### config.mk
export PLATFORM = asap7
export DESIGN_NAME = data_mem_arbiter
export DESIGN_NICKNAME = d
export VERILOG_FILES = /design/src/rtl/data_mem_arbiter.sv
export SDC_FILE = /design/constraint.sdc
export NUM_CORES = 1
export LEC_CHECK = 0
export BUFFER_PORTS_ARGS = -buffer_cell BUFx2_ASAP7_75t_R
export CAP_MARGIN = 20
export CORE_UTILIZATION = 40
export CORNER = BC
export DETAILED_ROUTE_END_ITERATION = 8
export PLACE_DENSITY_LB_ADDON = 0.12
export SLEW_MARGIN = 20
export SYNTH_ARGS = -nofsm -noshare
export SYNTH_HDL_FRONTEND = slang
export SYNTH_SLANG_ARGS = --single-unit
### constraint.sdc
# times in ps, capacitances in fF
create_clock -name clock -period 495 [get_ports clock]
set_clock_uncertainty 20 [all_clocks]
set_input_delay 0 -clock clock [delete_from_list [all_inputs] [get_ports clock]]
set_output_delay 0 -clock clock [all_outputs]
set_load 3 [all_outputs]
### src/rtl/data_mem_arbiter.sv
`default_nettype none
// ============================================================================
// data_mem_arbiter - round-robin CPU/host arbiter for the single-port data RAM
// Revision: 1.0
// ============================================================================
module data_mem_arbiter #(
  parameter int ADDR_W = 8,
  parameter int DATA_W = 64,
  parameter int LAT    = 2
) (
  input  logic              clock,
  input  logic              reset,
  input  logic              cpu_req,
  input  logic              cpu_we,
  input  logic [ADDR_W-1:0] cpu_addr,
  input  logic [DATA_W-1:0] cpu_wdata,
  output logic              cpu_ack,
  output logic              cpu_stall,
  input  logic              host_req,
  input  logic              host_we,
  input  logic [ADDR_W-1:0] host_addr,
  input  logic [DATA_W-1:0] host_wdata,
  output logic              host_ack,
  output logic [DATA_W-1:0] rdata,
  output logic              ram_en,
  output logic              ram_we,
  output logic [ADDR_W-1:0] ram_addr,
  output logic [DATA_W-1:0] ram_wdata,
  input  logic [DATA_W-1:0] ram_rdata,
  output logic              busy,
  output logic              grant_host
);

  localparam logic [1:0] IDLE   = 2'd0;
  localparam logic [1:0] ACCESS = 2'd1;
  localparam logic [1:0] DONE   = 2'd2;

  localparam logic [3:0] CNT_LOAD = 4'(LAT - 1);

  logic [1:0] state;
  logic [3:0] count;
  logic       we_q;
  logic       pick_host;

  // On a tie the requester that did not win last time is served.
  assign pick_host = host_req & (~cpu_req | ~grant_host);

  always_ff @(posedge clock or posedge reset) begin
    if (reset) begin
      state      <= IDLE;
      count      <= 4'd0;
      we_q       <= 1'b0;
      ram_addr   <= '0;
      ram_wdata  <= '0;
      rdata      <= '0;
      grant_host <= 1'b1;
    end else begin
      case (state)
        IDLE: begin
          if (cpu_req | host_req) begin
            grant_host <= pick_host;
            we_q       <= pick_host ? host_we    : cpu_we;
            ram_addr   <= pick_host ? host_addr  : cpu_addr;
            ram_wdata  <= pick_host ? host_wdata : cpu_wdata;
            count      <= CNT_LOAD;
            state      <= ACCESS;
          end
        end
        ACCESS: begin
          if (count == 4'd0) begin
            if (!we_q) begin
              rdata <= ram_rdata;
            end
            state <= DONE;
          end else begin
            count <= count - 4'd1;
          end
        end
        DONE: begin
          state <= IDLE;
        end
        default: begin
          state <= IDLE;
        end
      endcase
    end
  end

  // The counter still holds its load value only in the first access cycle.
  assign ram_en    = (state == ACCESS);
  assign ram_we    = ram_en & we_q & (count == CNT_LOAD);
  assign cpu_ack   = (state == DONE) & ~grant_host;
  assign host_ack  = (state == DONE) &  grant_host;
  assign busy      = (state != IDLE);
  assign cpu_stall = cpu_req & ~cpu_ack;

endmodule
`default_nettype wire

### Word-level counts from Yosys, hierarchy flattened

Index checks and enable logic that the tools add are counted.

| cells by class | value |
|---|---|
| add/subtract/negate cells | 1 |
| equal/unequal tests | 6 |
| mux-type cells | 9 |
| bitwise operators | 12 |
| reduce and logical (&&, ||, !) cells | 8 |

Operators with widths:

| operator | number |
|---|---|
| two-way mux 64 bit | 1 |
| two-way mux 4 bit | 2 |
| two-way mux 8 bit | 1 |
| case mux 4 bit (2 select lines) | 1 |
| bitwise AND 1 bit | 6 |
| AND reduction 3 bit | 2 |
| == test 4 x 1 -> 1 bit (second input constant) | 1 |
| zero test 4 bit | 1 |
| two-way mux 2 bit | 2 |
| inequality test 2 bit (second input constant) | 2 |
| inverter 1 bit | 4 |
| case mux 2 bit (2 select lines) | 1 |
| AND reduction 2 bit | 2 |
| nonzero test 2 bit | 2 |
| subtractor 4 x 1 -> 4 bit (second input constant) | 1 |
| == test 2 x 1 -> 1 bit (second input constant) | 1 |
| == test 2 bit (second input constant) | 1 |
| zero test 2 bit | 1 |
| inequality test 2 x 1 -> 1 bit (second input constant) | 1 |
| OR 1 bit | 2 |
| two-way mux 1 bit | 1 |

| word-level totals | value |
|---|---|
| flip-flop bits (word level) | 144 |
| input port bits | 214 |

### Logic depth before layout (Yosys ltp)

Gate-level depths: netlist of the first run.

| logic depth | value |
|---|---|
| depth after elaboration | 4 |
| mapped depth | 7 |
| gate-level depth less buffers | 5 |

### Worst setup path after synthesis of the first run

Ideal clock, no wire load.

| timing path | value |
|---|---|
| path type | register to register |
| from | reg count[1] |
| to | reg rdata[0] |
| data arrival time | 160.5 ps |
| required time | 460.4 ps |
| slack | 299.9 ps |
| stages on the path, launching flop included | 8 |
| buffers on the path | 3 |
| cells stage by stage | DFFASRHQNx1 -> BUFx6f -> NAND3x1 -> OR4x2 -> BUFx12f -> BUFx12f -> NAND2x1 -> OA21x2 |

| between the ends | value |
|---|---|
| word-level cells in the longest chain between the ends | 2 |

RTL lines:

| element | line | RTL |
|---|---|---|
| from (decl) | 41 | `logic [3:0] count;` |
| from (signal assigned) | 76 | `count <= count - 4'd1;` |
| zero test 4 bit | 70 | `if (count == 4'd0) begin` |
| AND reduction 3 bit (no line) | -- |  |
| to (signal assigned) | 72 | `rdata <= ram_rdata;` |
| to (decl) | 24 | `output logic [DATA_W-1:0] rdata,` |

No other way between the ends.
A chain may end at the register's enable or synchronous reset.

### Final worst setup path of the first run

| timing path | value |
|---|---|
| from | reg count[0] |
| to | reg rdata[46] |

The elaborated chain is that of the path after synthesis.

==> results.md, run 1 <==
* Failing checks: negative hold slack
* Largest family of logic cells by synthesized area: compound AO/OA/AOI/OAI gates
* Final Cycle Share at 70.5%
* Placed cells at around 1300
* Final hold viol count at 116
* Post-CTS setup repair buffer count at 0
* Crit-path max FO at 79
* Port-buffer cells at between 300 and 400
* XOR/XNOR Fraction of Synth Area at 0%
* Crit-path max cell delay at 62 ps
* M4 global-route usage at 6.79%
* Seq/Total Area, Yosys at between 50 and 60%
* Clock slew at reported path FFs at between 10 and 15 ps
* Clock tree sinks at roughly 140
* WS Path Type: register to register
* Register area at 54.6 um2
* Most frequent cell after synthesis: INVx1
* Vias in the first global route at 9317
* Register bit total from synthesis at 144
* Top Usage Layer GRT: M2
* Final GP Congestion at 0.556
* Root Buffer: BUFx4
* Worst Path Required at 523 ps
* DIE WIDTH at 18.2 um
* Biggest area consumer among synthesized cells: DFFASRHQNx1
* Maximum vdd ir drop at 7.44 mV
* First-pass GRT wire length at 4550 um
* IO Count at 357
* GRT Util Overall at a little over a tenth
* TritonCTS clock tree: built
* Die height at 18.2 um
* CP startpoint kind: register
* Async SR Flop Fraction at 100%
* Dpl hpwl at ~2000 um
* Status: finished with violations
* DR DRC count at 0
* CORE AREA at 257 um2
* Resized cells post-CTS at 0
* Max Freq at 2870 MHz
* Slew HR at 16.5%
* Number of antenna cells inserted at 0
* Cell area power density at 17600 mW/mm2
* Final hold slack at -42.3 ps
* Final setup viols at 0
* Compound-Gate Fraction of Synth Area at 23.7%
* Worst Path Arrival at about 380 ps
* Setup_tns at 0 ps
* Share of layout cells above drive strength 1 at between 60 and 70%
* DR iter-0 viols at around 210
* H-tree depth at 4
* P_leak at approximately 96 nW
* Slew Viols, Final at 0
* Multi-input gate area in the final layout at just under 40 um2
* Critical-path top delay cell: DFFASRHQNx1
* Fin cells at 1918
* Largest cells by area after synthesis: DFFASRHQNx1 (52%), OA22x2 (10%), OA21x2 (6.4%), AO21x1 (6.3%), AND2x2 (6.3%)
* Unique cell type count in the Yosys netlist at 22
* Nets at around 2000
* Adder-Cell Fraction of Synth Area at 0%
* Drt wl/cell at between 1.5 and 2 um
* Post-Syn Area at 105 um2
* Synth warn at 1
* Simple-Gate Fraction of Synth Area at 13.2%
* Worst hold path class: input port to register
* RSZ-0062 raised after global routing: false
* Final Critical Period at 349 ps
* M2 usage in global routing at 22.1%
* Worst Setup End Kind: register
* Post-synth top area share at 52.1%
* Syn Inst Count at 718
* Top post-synthesis cells by count: INVx1 (147), DFFASRHQNx1 (144), AO21x1 (76)
* Total CTS buffers at 17
* Rows at 59
* P&R area growth vs syn at 76.9%
* Crit path cell chain: NAND3x1 > OR4x2 > BUFx6f > BUFx16f > NAND2x1 > OA21x2 > BUFx2
* Largest net degree at the start of global routing at between 100 and 150
* Hold_buf cts at 268
* Post-route ant nets at 0
* Avg Inst Size Synth at 0.146 um2
* Global Route M3 Usage at 20.4%
* Routed Wire Length at 3340 um
* Full die area at around 330 um2
* Vias after detailed routing at between 10000 and 15000
* Max Root-Sink Buffers at 2
* Max-Cap Viols at 0
* Global route total overflow at 0
* Vias/cell at between 5 and 6
* First drt pass iteration count at 4
* Synth Flop Type: DFFASRHQNx1
* Worst slew pin tran at around 270 ps
* Fill cell count at 1315
* Clock Latency Late Sink at 62 ps
* Initial Utilization at around two fifths
==> through the flow <==
stage | power (mW) | setup slack, ps | util [%] | cell area, um2
6_report | 3.27 | 146 | 72.1 | 186
5_1_grt | 3.37 | 148 | 72.1 | 186
4_1_cts | 2.99 | 197 | 62.6 | 161
3_5_place_dp | 2.35 | 211 | 52.8 | 136
3_3_place_gp | 2.34 | 213 | 52.8 | 136
2_1_floorplan | 2.01 | 101 | - | 111
==> worst max-delay path: cells and delay by family (launching register included) <==
| kind | cells | cell delay, ps |
|---|---|---|
| AND/OR/NAND/NOR | 3 | 89 |
| buffers and inverters | 3 | 75 |
| flip-flops | 1 | 62 |
| AO/OA/AOI/OAI | 1 | 19 |
==> routing by layer <==
| metal | vias up | routed length [um] |
|---|---|---|
| M3 | 883 | 1610 |
| M1 | 4277 | - |
| M2 | 5584 | 1040 |
| M4 | 210 | 502 |
| M7 | - | 3 |
| M6 | 2 | 0 |
| M5 | 4 | 182 |
==> state kept, by name (all words and copies together), names as in the netlist <==
signal / flops
count: 4
grant_host: 1
ram_addr: 8
ram_wdata: 64
rdata: 64
state: 2
we_q: 1
==> area by class of cell <==
type / count / area share (%)
sequential: 144 / 29.4
clock inverter: 12 / 0.974
inverter: 147 / 3.48
tap: 118 / 1.85
timing repair buffer: 954 / 38.0
multi-input combinational: 379 / 20.9
clock buffer: 20 / 2.04
tie: 144 / 3.39
==> cells by family (layout without fill, tap and decap cells) <==
| logic type | count (synthesis) | after routing |
|---|---|---|
| DFF | 144 | 144 |
| AOI/OAI and AO/OA | 222 | 222 |
| other | 1 | 144 |
| and+or+nand+nor | 157 | 157 |
| buffers and inverters | 194 | 1133 |
==> power by group <==
part	switching (mW)	internal [mW]	total, mW	leakage [nW]
Clock	0.197	0.229	0.426	4.49
Sequential	0.119	0.794	0.913	17.5
Combinational	0.854	1.07	1.93	73.7
==> cells in the final DEF, fill, tap and decap left out, types with 3 or more instances in the layout <==
master          n
DFFASRHQNx1   144
TIEHIx1       144
BUFx10         16
OAI21x1         3
INVx1         146
BUFx6f          3
AND2x2         75
OA22x2         73
CKINVDCx5p33    3
INVx5           5
INVx4           3
NAND2x1        68
OA21x2         66
AND3x1          7
AO21x1         76
BUFx2         947
==> path summary, 6_finish.rpt <==
path	from	endpoint	slack, ps	cells after the start
max in group asynchronous	reset	ram_addr[4]$_DFFE_PP0P_	269	10
worst min-delay path	cpu_addr[6]	ram_addr[6]$_DFFE_PP0P_	-42	4
worst min register to register	count[3]$_DFFE_PP0P_	state[1]$_DFFE_PP0P_	30	1
worst max register to register	count[0]$_DFFE_PP0P_	rdata[46]$_DFFE_PP0P_	146	7
worst max-delay path	count[0]$_DFFE_PP0P_	rdata[46]$_DFFE_PP0P_	146	7
min in group asynchronous	reset	rdata[57]$_DFFE_PP0P_	3	8
No activity file was read; power rests on OpenSTA's default activity.
==> inputs of run 2 (changes only) <==
- ABC_AREA: unset -> 1
- clock period: 495 -> 330 ps (I/O delays scaled with it)
==> run 2 against run 1 <==
  * The run still ends with negative hold slack unresolved
  * Routed wire length up 5.9%
  * Critical path type unchanged
  * First-iteration DRC count down 9.1%
  * Sequential power up 40%
  * Critical path depth up 2
==> results.md, run 2 <==
* Largest net degree at the start of global routing at 76 (-36%)
* Max-Cap Viols at 0 (unchanged)
* Slew Viols, Final at 0 (unchanged)
* Synth Flop Type: DFFASRHQNx1
* Status: finished with violations
* TritonCTS clock tree: built
* Worst hold path class: input port to register
* Die height at 19.0 um (+4.4%)
* Post-Syn Area at 116 um2 (+10%)
* Clock tree sinks at 144 (unchanged)
* Commonest non-fill, non-tap cells in the layout: BUFx2 (1016), OAI21x1 (211), INVx1 (207), NAND2x1 (145)
* Largest registers: ram_wdata (64), rdata (64), ram_addr (8)
* Largest cells by area after synthesis: DFFASRHQNx1 (47%), OAI21x1 (21%), NAND2x1 (11%), INVx1 (7.9%), NOR2x1 (6.1%)
* First drt pass iteration count at 4 (unchanged)
* Root Buffer: BUFx4
* Vias after detailed routing at 11900 (+8.5%)
* R2r setup slk at 38 ps (-108 ps)
* Rows at 62 (+5.1%)
* GRT Util Overall at 10.6% (-0.094 points)
* Failing checks: negative hold slack
* DR DRC count at 0 (unchanged)
* Dpl hpwl at 2150 um (+8.8%)
* Port-buffer cells at 356 (unchanged)
* Syn Inst Count at 863 (+20%)
* WS Path Type: register to register
* Worst Path Arrival at 319 ps (-58 ps)
* Crit-path max FO at 75 (-5.1%)
* Maximum vdd ir drop at 7.81 mV (+5.0%)
* Clock slew at reported path FFs at 13 ps (about the same)
* CP startpoint kind: register
* Cell area power density at 25100 mW/mm2 (+43%)
* Max Freq at 3430 MHz (+19%)
* IO Count at 357 (unchanged)
* Total CTS buffers at 17 (unchanged)
* Final setup viols at 0 (unchanged)
* Worst slew pin tran at 176 ps (-90.8 ps)
* P&R area growth vs syn at 74.7%
* Vias in the first global route at 10100 (+8.9%)
* Most common cell after layout, fill and taps aside: BUFx2
* Global route total overflow at 0 (unchanged)
* Final hold viol count at 116 (unchanged)
* Unique cell type count in the Yosys netlist at 19 (-14%)
* CORE AREA at 284 um2 (+10%)
* First-pass GRT wire length at 4930 um (+8.4%)
* Post-route ant nets at 0 (unchanged)
* Worst Setup End Kind: register
* Worst Hold Depth at 4 (unchanged)
* Clock Latency Late Sink at 62 ps (about the same)
* Routed Wire Length at 3540 um (+5.9%)
* Top post-synthesis cells by count: OAI21x1 (211), INVx1 (208), NAND2x1 (145)
* Vias/cell at 5.56 (-2.8%)
* Seq/Total Area, Yosys at 47.3% (-4.8 points)
* R2r worst-path depth at 9 (+2)
* Share of layout cells above drive strength 1 at 53.3% (-14 points)
* Max Root-Sink Buffers at 2 (unchanged)
* Final GP Congestion at 0.557 (+0.18%)
* Post-synth top area share at 47.3% (-4.8 points)
* Nets at 2220 (+11%)
* DIE WIDTH at 19.0 um (+4.4%)
* Synth warn at 1 (unchanged)
* Final Cycle Share at 88.5% (+18 points)
* H-tree depth at 4 (unchanged)
* Worst Path Required at 357 ps (-166 ps)
* Most frequent cell after synthesis: OAI21x1
* Drt wl/cell at 1.65 um (-5.1%)
* Setup_tns at 0 ps (unchanged)
* DR iter-0 viols at 189 (-9.1%)
* Register bit total from synthesis at 144 (unchanged)
* Full die area at 361 um2 (+9.0%)
* Async SR Flop Fraction at 100% (unchanged)
* Initial Utilization at 40.7% (-0.082 points)
* Biggest area consumer among synthesized cells: DFFASRHQNx1
* Slew HR at 44.9% (+28 points)
* RSZ-0062 raised after global routing: false
* P_leak at 97.5 nW (+2.0%)
* Final Critical Period at 292 ps (-56.9 ps)
* Number of antenna cells inserted at 0 (unchanged)
* Avg Inst Size Synth at 0.134 um2 (-8.4%)
* Final hold slack at -55.9 ps (-13.6 ps)
## run 2: per-layer routing
| metal | vias to the layer above | wire (um) | track usage [%] |
|---|---|---|---|
| M5 | 2 | 204 | 4.27 |
| M6 | 2 | 0 | 0 |
| M4 | 201 | 499 | 6.26 |
| M2 | 6110 | 1120 | 21.3 |
| M7 | - | 5 | 0.140 |
| M1 | 4701 | - | - |
| M3 | 879 | 1710 | 20.7 |
## run 2: where the power goes
part / leakage, nW / total (mW) / internal [mW] / switching [mW]
Clock: 4.41 / 0.633 / 0.364 / 0.270
Sequential: 16.6 / 1.28 / 1.16 / 0.122
Combinational: 76.5 / 3.16 / 1.42 / 1.73
Total: 97.5 / 5.07 / 2.95 / 2.12
## run 2: cell families (layout without fill, tap and decap cells)
logic type / count (synthesis) / count (layout) / synth area share [%]
AOI/OAI and AO/OA: 218 / 218 / 22.0
buffers and inverters: 261 / 1272 / 12.1
DFF: 144 / 144 / 47.3
other: 1 / 144 / 0.0379
and+or+nand+nor: 239 / 239 / 18.7
## run 2: final cells by class
type	instances	area [um2]
well taps	124	3.62
tie cells	144	6.30
clock buffers	22	4.20
inverters	213	9.43
clock inverters	8	0.656
multi-input cells	457	46.9
fillers	1426	82.0
repair buffers	1029	76.1
flip-flops and latches	144	54.6
## run 2: timing repair
item,4_1_cts,5_1_grt
hold buffers,300,359
gates resized for setup,0,0
hold endpoints to repair,286,228
setup buffers,0,0
endpoints found under the setup margin,0,0
## run 2: worst paths after layout
path                                        endpoint                 start
max reg2reg                 ram_wdata[2]$_DFFE_PP0P_  state[0]$_DFFE_PP0P_
max                         ram_wdata[2]$_DFFE_PP0P_  state[0]$_DFFE_PP0P_
min reg2reg                     count[3]$_DFFE_PP0P_  count[3]$_DFFE_PP0P_
min                        ram_wdata[53]$_DFFE_PP0P_         cpu_wdata[53]
max in group asynchronous     grant_host$_DFFE_PP1P_                 reset
min in group asynchronous  ram_wdata[29]$_DFFE_PP0P_                 reset
## run 2: critical path, cell delays in order, from the launching register on
cell,delay [ps]
DFFASRHQNx1,61
NAND2x2,13
NOR2x2,12
BUFx6f,53
OAI21x1,19
BUFx2,19
OAI21x1,8
BUFx2,14
BUFx2,12
BUFx2,12
## run 2: metrics by stage
step | util (%) | cell area, um2 | total power [mW] | cells | worst slack [ps]
floorplan | - | 122 | 3.11 | 1006 | 120
global placement | 52.5 | 149 | 3.69 | 1452 | 84.7
detailed placement | 52.5 | 149 | 3.70 | 1452 | 83.2
CTS | 61.9 | 176 | 4.64 | 1782 | 66.7
global route | 71.1 | 202 | 5.25 | 2141 | 34.4
finish | 71.1 | 202 | 5.07 | 2141 | 38.1
==> inputs of run 3 (changes only) <==
- CTS_BUF_LIST: unset -> BUFx8_ASAP7_75t_R
==> run 3 against run 2 <==
  * The run still ends with negative hold slack unresolved
  * Sequential share of layout area increased by 0.10 points
  * Critical endpoint is now ram_wdata[57]$_DFFE_PP0P_
  * Sequential power about the same
  * Setup slack improved by 11 ps
  * Maximum frequency increased by 3.8%
  * Design area down 0.37%
  * Via count is 0.29% higher
  * Clock power down 13%
  * Combinational power fell by 1%
  * First-iteration DRC count up 9.0%
==> results.md, run 3 (synthesized netlist as in run 2, its figures left out) <==
* Most common cell after layout, fill and taps aside: BUFx2
* DIE WIDTH at 19.0 um (unchanged)
* RSZ-0062 raised after global routing: false
* Setup_tns at 0 ps (unchanged)
* Root Buffer: BUFx8
* Worst Path Required at 345 ps (-13 ps)
* Clock slew at reported path FFs at 14 ps (about the same)
* Post-CTS setup repair buffer count at 0 (unchanged)
* Vias after detailed routing at 11900 (+0.29%)
* Worst hold path class: input port to register
* Final Critical Period at 281 ps (-10.6 ps)
* Switching pwr at 2.11 mW (-0.62%)
* WL M2 at 1150 um (+2.1%)
* Fill cell count at 1419 (-0.49%)
* Final setup viols at 0 (unchanged)
* Final WS setup at 48.7 ps (+10.6 ps)
* Full die area at 361 um2 (unchanged)
* Share of layout cells above drive strength 1 at 53.3% (-0.096 points)
* Cell Area, Placed at 149 um2 (unchanged)
* Final hold viol count at 88 (-24%)
* Design area at 201 um2 (-0.37%)
* CORE AREA at 284 um2 (unchanged)
* Logic pwr share at 63.1% (+0.8 points)
* Total CTS buffers at 17 (unchanged)
* Slew HR at 46.8% (+1.9 points)
* Largest net degree at the start of global routing at 76 (unchanged)
* Worst r2r src: state[0]$_DFFE_PP0P_
* First drt pass iteration count at 4 (unchanged)
* WS Path Type: register to register
* M3 WL at 1740 um (+1.9%)
* Final hold slack at -42.2 ps (+13.6 ps)
* Final Cycle Share at 85.2% (-3.2 points)
* Largest registers: ram_wdata (64), rdata (64), ram_addr (8)
* Cell area power density at 24600 mW/mm2 (-1.9%)
* Vias in the first global route at 10100 (unchanged)
* Global route total overflow at 0 (unchanged)
* GRT Util Overall at 10.6% (about the same)
* Post-route ant nets at 0 (unchanged)
* Dpl ws at 83.2 ps (unchanged)
* Final GP Congestion at 0.557 (unchanged)
* Crit-path max cell delay at 61 ps (about the same)
* Post-Route Utilization at 70.8% (-0.26 points)
* Maximum vdd ir drop at 7.86 mV (+0.59%)
* Critical-path top delay cell: DFFASRHQNx1
* TritonCTS clock tree: built
* Failing checks: negative hold slack
* Number of antenna cells inserted at 0 (unchanged)
* Critical path launch point: state[0]$_DFFE_PP0P_
* Resized cells post-CTS at 0 (unchanged)
* Switch share at 42.6% (+0.71 points)
* Worst Setup End Kind: register
* DR iter-0 viols at 206 (+9.0%)
* Routed Wire Length at 3590 um (+1.4%)
* Max-Cap Viols at 0 (unchanged)
* Crit-path most repeated cell: BUFx2
* Clock network fraction of design power at 11.1% (-1.4 points)
* P_leak at 96.7 nW (-0.91%)
* Rows at 62 (unchanged)
* Buf/Inv on CP at 4 (-1)
* P&R area growth vs syn at 74.1%
* Clock tree sinks at 144 (unchanged)
* Crit path cell chain: NAND2x2 > NOR2x2 > BUFx6f > OAI21x1 > BUFx2 > OAI21x1 > BUFx2 > BUFx2
* Crit-path max FO at 75 (unchanged)
* Min-delay src: cpu_wdata[13]
* WL M4 at 487 um (-2.4%)
* Clock Latency Late Sink at 48 ps (-14 ps)
* Port-buffer cells at 356 (unchanged)
* IO Count at 357 (unchanged)
* Status: finished with violations
* Die height at 19.0 um (unchanged)
* Worst Path Arrival at 296 ps (-23 ps)
* CP startpoint kind: register
* Vias/cell at 5.58 (+0.39%)
* Uppermost layer routed: M7
* Max Root-Sink Buffers at 2 (unchanged)
* Max Freq at 3560 MHz (+3.8%)
* Initial Utilization at 40.7% (unchanged)
* Nets at 2218 (-0.090%)
* H-tree depth at 4 (unchanged)
* Delay-heaviest family, CP: buffers and inverters
* Fin cells at 2139 (-0.093%)
* Cell-internal power at 2.84 mW (-3.5%)
* Drt wl/cell at 1.68 um (+1.5%)
* Dpl hpwl at 2150 um (unchanged)
* DR DRC count at 0 (unchanged)
* Worst slew pin tran at 170 ps (-6.15 ps)
* Placed cells at 1452 (unchanged)
* Register share of total power at 25.8% (+0.6 points)
* Total power at 4.95 mW (-2.3%)
* First-pass GRT wire length at 4930 um (+0.10%)
* Slew Viols, Final at 0 (unchanged)
* Commonest non-fill, non-tap cells in the layout: BUFx2 (1013), OAI21x1 (211), INVx1 (208), NAND2x1 (145)
[run 3: cell count changes in the layout (fill, tap and decap cells not counted), sizes merged]
cell	previous run	this run
BUF	1051	1047
INV	221	223
[run 3: worst min-delay path, cell delays in order]
cell and delay [ps]:
BUFx2 11, OAI21x1 9, OAI21x1 7, BUFx2 12
[run 3: path summary, 6_finish.rpt]
kind | to | slack, ps | depth (start not counted)
max reg2reg | ram_wdata[57]$_DFFE_PP0P_ | 49 | 8
max in group asynchronous | ram_wdata[32]$_DFFE_PP0P_ | 194 | 9
min reg2reg | count[3]$_DFFE_PP0P_ | 24 | 1
max | ram_wdata[57]$_DFFE_PP0P_ | 49 | 8
min | ram_wdata[13]$_DFFE_PP0P_ | -42 | 4
min in group asynchronous | grant_host$_DFFE_PP1P_ | 9 | 8
[run 3: timing repair]
action / in CTS / in global routing
endpoints found under the setup margin: 0 / 0
endpoints found under the hold margin: 184 / 183
hold buffers: 300 / 357
[run 3: power groups by stage]
stage,combinational (mW),clock [mW],sequential (mW)
2_1_floorplan,1.84,0,1.27
3_3_place_gp,2.41,0,1.29
3_5_place_dp,2.41,0,1.29
4_1_cts,2.72,0.554,1.28
5_1_grt,3.26,0.573,1.29
6_report,3.12,0.549,1.28
[run 3: layout make-up]
type                            instances  area, um2  share of cell area (%)
Multi-Input combinational cell        457       46.9                    23.3
Clock inverter                         10      0.758                   0.377
Tap cell                              124       3.62                    1.80
Timing Repair Buffer                 1027       75.9                    37.8
Clock buffer                           20       3.50                    1.74
Inverter                              213       9.43                    4.69
Sequential cell                       144       54.6                    27.2
Tie cell                              144       6.30                    3.13
[run 3: per-layer routing]
| layer | GRT usage, % | vias to the layer above |
|---|---|---|
| M1 | - | 4697 |
| M2 | 21.6 | 6154 |
| M3 | 20.6 | 869 |
| M4 | 6.07 | 206 |
| M5 | 4.44 | 2 |
| M6 | 0 | 2 |
| M7 | 0 | - |
